**src/rtl/bnn_fc_engine_pkg.sv**
```systemverilog
// Shared types and helpers for the binary fully-connected engine.
// State encoding, output-mode constants and result-width function.
package bnn_pkg;

  typedef enum logic [1:0] {
    S_IDLE    = 2'd0,
    S_COMPUTE = 2'd1,
    S_DONE    = 2'd2
  } state_t;

  localparam logic MODE_RAW  = 1'b0;
  localparam logic MODE_SIGN = 1'b1;

  // Width holding 0 .. in_dim*(2^ch_cnt-1)
  function automatic int acc_width(input int in_dim, input int ch_cnt);
    return $clog2(in_dim * ((1 << ch_cnt) - 1) + 1);
  endfunction

endpackage

```
**src/rtl/bnn_fc_engine_if.sv**
```systemverilog
// Frame-in / result-out handshake bundle of the BNN engine.
// master = frame producer and result consumer, slave = engine.
interface bnn_fc_engine_if
  import bnn_pkg::*;
#(
  parameter int IN_DIM    = 64,
  parameter int OUT_DIM   = 16,
  parameter int BIT_WIDTH = 8,
  parameter int CH_CNT    = 4,
  parameter int ACC_W     = acc_width(IN_DIM, CH_CNT)
);

  logic                              in_valid;
  logic                              in_ready;
  logic [IN_DIM-1:0][BIT_WIDTH-1:0]  value_in;
  logic                              out_mode;
  logic [OUT_DIM-1:0][IN_DIM-1:0]    weight;
  logic                              out_valid;
  logic                              out_ready;
  logic [OUT_DIM-1:0][ACC_W-1:0]     value_out;
  logic                              busy;

  modport master (
    output in_valid, value_in, out_mode, weight, out_ready,
    input  in_ready, out_valid, value_out, busy
  );

  modport slave (
    input  in_valid, value_in, out_mode, weight, out_ready,
    output in_ready, out_valid, value_out, busy
  );

endinterface

```
**src/rtl/bnn_fc_engine_xnor_popcount.sv**
```systemverilog
// XNOR of two N-bit vectors followed by a balanced adder-tree popcount.
// Leaves are padded to a power of two with zeros.
module bnn_xnor_popcount #(
  parameter int N  = 64,
  parameter int OW = $clog2(N + 1)
) (
  input  logic [N-1:0]  i_a,
  input  logic [N-1:0]  i_b,
  output logic [OW-1:0] o_cnt
);

  localparam int L = (N > 1) ? $clog2(N) : 0;
  localparam int P = 1 << L;

  for (genvar l = 0; l <= L; l++) begin : g_lvl
    logic [OW-1:0] w_s [P >> l];
    for (genvar j = 0; j < (P >> l); j++) begin : g_n
      if (l == 0) begin : g_leaf
        if (j < N) begin : g_bit
          assign w_s[j] = OW'(~(i_a[j] ^ i_b[j]));
        end else begin : g_pad
          assign w_s[j] = '0;
        end
      end else begin : g_add
        assign w_s[j] = g_lvl[l-1].w_s[2*j] + g_lvl[l-1].w_s[2*j+1];
      end
    end
  end

  assign o_cnt = g_lvl[L].w_s[0];

endmodule

```
**src/rtl/bnn_fc_engine.sv**
```systemverilog
// Folded binary FC layer: bit-plane weighted XNOR-popcount,
// PAR neurons per cycle, raw or sign output, valid/ready framed.
module bnn_fc_engine
  import bnn_pkg::*;
#(
  parameter  int IN_DIM    = 64,
  parameter  int OUT_DIM   = 16,
  parameter  int BIT_WIDTH = 8,
  parameter  int CH_CNT    = 4,
  parameter  int PAR       = 4,
  localparam int ACC_W     = acc_width(IN_DIM, CH_CNT)
) (
  input logic         clk,
  input logic         rst,
  bnn_fc_engine_if.slave bus
);

  localparam int NG = OUT_DIM / PAR;
  localparam int PW = $clog2(IN_DIM + 1);
  localparam int CW = (CH_CNT > 1) ? $clog2(CH_CNT) : 1;
  localparam int GW = (NG > 1) ? $clog2(NG) : 1;
  localparam int NW = (OUT_DIM > 1) ? $clog2(OUT_DIM) : 1;
  localparam int BW = (BIT_WIDTH > 1) ? $clog2(BIT_WIDTH) : 1;

  localparam logic [CW-1:0] CH_LAST  = CW'(CH_CNT - 1);
  localparam logic [GW-1:0] GRP_LAST = GW'(NG - 1);
  localparam logic [ACC_W:0] LIM =
    (ACC_W+1)'(IN_DIM * ((1 << CH_CNT) - 1));

  if (CH_CNT > BIT_WIDTH) begin : g_chk_ch
    $error("CH_CNT must not exceed BIT_WIDTH");
  end
  if (OUT_DIM % PAR != 0) begin : g_chk_par
    $error("OUT_DIM must be a multiple of PAR");
  end

  state_t                           r_state;
  logic                             r_in_ready;
  logic                             r_out_valid;
  logic                             r_busy;
  logic                             r_mode;
  logic [IN_DIM-1:0][BIT_WIDTH-1:0] r_pix;
  logic [CW-1:0]                    r_ch;
  logic [GW-1:0]                    r_grp;
  logic [ACC_W-1:0]                 r_acc [PAR];
  logic [OUT_DIM-1:0][ACC_W-1:0]    r_out;

  logic                             w_accept;
  logic [BW-1:0]                    w_bit;
  logic [CW-1:0]                    w_sh;
  logic [IN_DIM-1:0]                w_plane;
  logic [NW-1:0]                    w_idx [PAR];
  logic [PW-1:0]                    w_pop [PAR];
  logic [ACC_W-1:0]                 w_sum [PAR];
  logic [ACC_W-1:0]                 w_res [PAR];

  assign w_accept = bus.in_valid & r_in_ready;
  assign w_bit    = BW'(BIT_WIDTH - 1) - BW'(r_ch);
  assign w_sh     = CH_LAST - r_ch;

  // Current bit-plane of the latched frame, MSB plane first
  always_comb begin
    w_plane = '0;
    for (int i = 0; i < IN_DIM; i++) begin
      w_plane[i] = r_pix[i][w_bit];
    end
  end

  for (genvar k = 0; k < PAR; k++) begin : g_lane
    assign w_idx[k] = NW'(int'(r_grp) * PAR + k);

    bnn_xnor_popcount #(.N(IN_DIM), .OW(PW)) u_pc (
      .i_a   (bus.weight[w_idx[k]]),
      .i_b   (w_plane),
      .o_cnt (w_pop[k])
    );

    assign w_sum[k] = r_acc[k] + (ACC_W'(w_pop[k]) << w_sh);
    assign w_res[k] = (r_mode == MODE_SIGN)
                    ? ACC_W'({w_sum[k], 1'b0} >= LIM)
                    : w_sum[k];
  end

  // Frame FSM: accept, fold planes/groups, hold results until taken
  always_ff @(posedge clk or posedge rst) begin
    if (rst) begin
      r_state     <= S_IDLE;
      r_in_ready  <= 1'b1;
      r_out_valid <= 1'b0;
      r_busy      <= 1'b0;
      r_mode      <= MODE_RAW;
      r_pix       <= '0;
      r_ch        <= '0;
      r_grp       <= '0;
      r_out       <= '0;
      for (int k = 0; k < PAR; k++) r_acc[k] <= '0;
    end else begin
      unique case (r_state)
        S_IDLE: begin
          if (w_accept) begin
            r_pix      <= bus.value_in;
            r_mode     <= bus.out_mode;
            r_ch       <= '0;
            r_grp      <= '0;
            for (int k = 0; k < PAR; k++) r_acc[k] <= '0;
            r_state    <= S_COMPUTE;
            r_in_ready <= 1'b0;
            r_busy     <= 1'b1;
          end
        end
        S_COMPUTE: begin
          for (int k = 0; k < PAR; k++) begin
            if (r_ch == CH_LAST) begin
              r_out[w_idx[k]] <= w_res[k];
              r_acc[k]        <= '0;
            end else begin
              r_acc[k] <= w_sum[k];
            end
          end
          if (r_ch == CH_LAST) begin
            r_ch <= '0;
            if (r_grp == GRP_LAST) begin
              r_state     <= S_DONE;
              r_out_valid <= 1'b1;
            end else begin
              r_grp <= r_grp + 1'b1;
            end
          end else begin
            r_ch <= r_ch + 1'b1;
          end
        end
        S_DONE: begin
          if (bus.out_ready) begin
            r_state     <= S_IDLE;
            r_out_valid <= 1'b0;
            r_in_ready  <= 1'b1;
            r_busy      <= 1'b0;
          end
        end
        default: r_state <= S_IDLE;
      endcase
    end
  end

  assign bus.in_ready  = r_in_ready;
  assign bus.out_valid = r_out_valid;
  assign bus.busy      = r_busy;
  assign bus.value_out = r_out;

endmodule

```
**src/flat_wrapper.sv**
```systemverilog
// flat-port wrapper written by rule: the top's interface ports become plain ports
module bnn_fc_engine_flat import bnn_pkg::*;
#(
  parameter  int IN_DIM    = 64,
  parameter  int OUT_DIM   = 16,
  parameter  int BIT_WIDTH = 8,
  parameter  int CH_CNT    = 4,
  parameter  int PAR       = 4,
  localparam int ACC_W     = acc_width(IN_DIM, CH_CNT)
)
  (clk, rst, bus_in_valid, bus_value_in, bus_out_mode, bus_weight, bus_out_ready, bus_in_ready, bus_out_valid, bus_value_out, bus_busy);
  bnn_fc_engine_if #(.IN_DIM(IN_DIM), .OUT_DIM(OUT_DIM), .BIT_WIDTH(BIT_WIDTH), .CH_CNT(CH_CNT)) bus_i ();
  input logic clk;
  input logic rst;
  input wire logic [$bits(bus_i.in_valid)-1:0] bus_in_valid;
  input wire logic [$bits(bus_i.value_in)-1:0] bus_value_in;
  input wire logic [$bits(bus_i.out_mode)-1:0] bus_out_mode;
  input wire logic [$bits(bus_i.weight)-1:0] bus_weight;
  input wire logic [$bits(bus_i.out_ready)-1:0] bus_out_ready;
  output wire logic [$bits(bus_i.in_ready)-1:0] bus_in_ready;
  output wire logic [$bits(bus_i.out_valid)-1:0] bus_out_valid;
  output wire logic [$bits(bus_i.value_out)-1:0] bus_value_out;
  output wire logic [$bits(bus_i.busy)-1:0] bus_busy;
  assign bus_i.in_valid = bus_in_valid;
  assign bus_i.value_in = bus_value_in;
  assign bus_i.out_mode = bus_out_mode;
  assign bus_i.weight = bus_weight;
  assign bus_i.out_ready = bus_out_ready;
  assign bus_in_ready = bus_i.in_ready;
  assign bus_out_valid = bus_i.out_valid;
  assign bus_value_out = bus_i.value_out;
  assign bus_busy = bus_i.busy;
  bnn_fc_engine #(.IN_DIM(IN_DIM), .OUT_DIM(OUT_DIM), .BIT_WIDTH(BIT_WIDTH), .CH_CNT(CH_CNT), .PAR(PAR)) u_core (.clk(clk), .rst(rst), .bus(bus_i));
endmodule
```
**config.mk**
```make
export PLATFORM = ihp-sg13g2
export DESIGN_NAME = bnn_fc_engine_flat
export DESIGN_NICKNAME = d
export VERILOG_FILES = /design/src/rtl/bnn_fc_engine_pkg.sv /design/src/rtl/bnn_fc_engine_if.sv /design/src/rtl/bnn_fc_engine_xnor_popcount.sv /design/src/rtl/bnn_fc_engine.sv /design/src/flat_wrapper.sv
export SDC_FILE = /design/constraint.sdc
export NUM_CORES = 2
export LEC_CHECK = 0
export BUFFER_PORTS_ARGS = -buffer_cell sg13g2_buf_2
export CAP_MARGIN = 15
export CORE_AREA = 30 30 556 559
export CTS_BUF_LIST = sg13g2_buf_4
export DETAILED_ROUTE_END_ITERATION = 10
export DIE_AREA = 0 0 586 589
export GPL_TIMING_DRIVEN = 0
export PLACE_DENSITY_LB_ADDON = 0.1
export SYNTH_ARGS = -nofsm -noshare
export SYNTH_HDL_FRONTEND = slang
export SYNTH_SLANG_ARGS = --single-unit
```
**constraint.sdc**
```tcl
create_clock -name clk -period 22 [get_ports clk]
set_input_delay 3.3 -clock clk [delete_from_list [all_inputs] [get_ports clk]]
set_output_delay 3.3 -clock clk [all_outputs]
set_load 0.03 [all_outputs]
```
==> reports/metrics.cfg <==
[sta]
tns_ns = 0
setup_viol = 0
tightestPinTransition_ns = 0.927
min_period_over_period_pct = 61.1
min_period_ns = 13.45
fmax_mhz = 74.3
finalMaxSlewViolations = 0
finClkSkew_ns = 0.0652
relSlewSlack_pct = 63.0
final_hold_viol_count = 0
drv_fanout = 1
rsz0062_at_grt = no

[clock_network]
cts_resized = 0
clock_path_buffers = 3
htree_levels = 4
cts_setup_buffers = 0
clock_sinks = 466
clk_pin_slew_worst_paths_ns = 0.05
cts_tree = built
cts-root-buf = buf_4
clock_latency_ns = 0.60
cts_made_buffers = 99
holdBufCountCts = 0

[place]
port_buffers = 1447
dp_hpwl_mm = 421
gp_congestion = 0.741
place_inst = 6446

[synth]
synth_seq_area_share_pct = 28.6
synth_fp_nets = 6287
syn_area_um2 = 79900
yosysWarnings = 1
synth_cell_types = 36
ys.flop_type = dfrbpq_1
ys_ff_latch = 466
netlist_instances = 4746
avgSynthCellArea_um2 = 16.8

[die]
row_count = 139
die_w_um = 586
dieArea_um2 = 345000
core_um2 = 276000
tap_cells = 0
pin_count = 1704
initial_utilization_pct = 28.9
die_h_um = 589

[cells_and_area]
final_common_cell = buf_2
drive_gt1_share_pct = 26.8
area_growth_syn_to_layout_pct = 21.7
nets = 8088
final_cell_mix = 1540 x buf_2, 605 x buf_1, 544 x xnor2_1
final_cells = 6686

[critical_path]
path_depth = 51
crit_required_ns = 22.42
worst-path-buf-inv = 32
slowest_delay_ns = 0.73
critPathTopFamily = buffers and inverters
path_class = register to register
reg2regPathDepth = 51
cp.arrival_ns = 13.87
cp_common_cell = buf_1
cp_slowest_cell = buf_1
endpoint_kind = register
startpoint_type = register
path_max_fanout = 8

[global_routing]
antenna_found_initial = 297
grt_pass1_wl_mm = 564
grt-ovfl-total = 0
track_usage_pct = 16.7
grt_pass1_vias = 45600
grt_max_degree = 17

[route]
drt-initial-drc-count = 4473
post_drt_wl_per_cell_um = 69.5
drt_wl_total_mm = 465
via_count = 47400
drtPass1Iterations = 7
dr_wl_metal3_mm = 223
metal4_length_mm = 29.6
drt_drc_violations_left = 0
wirelength_metal2_mm = 203
routed_via_density = 7.09
ant_nets = 0

[status]
violations = fanout limit
outcome = finished, violations left

[worst_hold_path]
hold_depth = 2
hp-class = register to register

[run]
maxCapViolations = 0

## flip-flops by register name (all words and copies together) (netlist names)
register	flops
u_core.r_mode	1
u_core.bus.in_ready	1
u_core.bus.value_out	160
u_core.bus.busy	1
u_core.bus.out_valid	1
u_core.r_pix	256
u_core.r_grp	2
u_core.r_ch	2
u_core.r_state	2
u_core.r_acc	40
## logic make-up after synthesis
family	count (synthesis)	synth area share, %
mux	694	23.9
flops	466	28.6
simple gates	1344	14.7
xor+xnor	826	15.0
compound gates	801	10.2
buf+inv	615	7.67
## metrics by stage
step                      area, µm²  hold WS (ns)  worst slack, ns  util (%)
after detailed placement      94900         0.276             8.63      34.4
after CTS                     96900         0.289             8.61      35.1
final                         97300         0.285             8.55      35.2
after global routing          97100         0.298             8.08      35.2
after floorplan               79900         0.263            10.66         -
after global placement        93100         0.270             6.25      33.7
## final timing paths
| path | end | slack (ns) | startpoint |
|---|---|---|---|
| setup / recovery | u_core.bus.value_out[89] | 8.55 | u_core.r_grp[1] |
| hold / removal | u_core.bus.value_out[59] | 0.28 | u_core.bus.value_out[59] |
| setup reg to reg | u_core.bus.value_out[89] | 8.55 | u_core.r_grp[1] |
| hold reg to reg | u_core.bus.value_out[59] | 0.28 | u_core.bus.value_out[59] |
| max in group asynchronous | u_core.r_pix[70] | 17.43 | rst |
| min in group asynchronous | u_core.r_pix[335] | 3.22 | rst |
## worst register-to-register path: cells and delay by family, from the launching register on
family | cells | stage delay, ns
DFF | 1 | 0.20
xor gates and xnor gates | 2 | 0.35
muxes | 2 | 0.70
and+or+nand+nor | 9 | 1.44
AOI/OAI and AO/OA | 6 | 0.61
buffers and inverters | 32 | 10.01
## per-layer routing
metal / part of all wire (%) / global-route usage [%] / up-vias
Metal1: - / - / 21100
Metal2: 44 / 35.4 / 23200
Metal3: 48 / 29.3 / 2544
Metal4: 6.4 / 1.50 / 485
Metal5: 2.0 / 0.982 / -
## layout make-up
class	count	area, µm²
inverter	81	441
multi-input combinational	3665	51000
timing repair buffer	1700	15000
clock buffer	113	1640
fill	18300	179000
buffer	534	5690
sequential	466	22800
antenna	72	392
clock inverter	55	341
## cells in the mapped netlist (63+ instances only)
| master | count | area share (%) |
|---|---|---|
| a21o_1 | 113 | 1.8 |
| a21oi_1 | 193 | 2.2 |
| a221oi_1 | 68 | 1.2 |
| a22oi_1 | 63 | 0.86 |
| and2_1 | 101 | 1.1 |
| buf_1 | 352 | 3.2 |
| buf_2 | 93 | 1.1 |
| dfrbpq_1 | 466 | 29 |
| inv_1 | 81 | 0.55 |
| mux2_1 | 369 | 8.4 |
| mux4_1 | 325 | 15 |
| nand2_1 | 420 | 3.8 |
| nand2b_1 | 64 | 0.73 |
| nand3_1 | 80 | 0.91 |
| nand4_1 | 74 | 1.0 |
| nor2_1 | 243 | 2.2 |
| nor3_1 | 96 | 1.1 |
| o21ai_1 | 360 | 4.1 |
| or2_1 | 92 | 1.0 |
| xnor2_1 | 544 | 9.9 |
| xor2_1 | 282 | 5.1 |
Power is not shown: default switching activity piles up to over one toggle a cycle in this logic, so the estimate is an artifact.
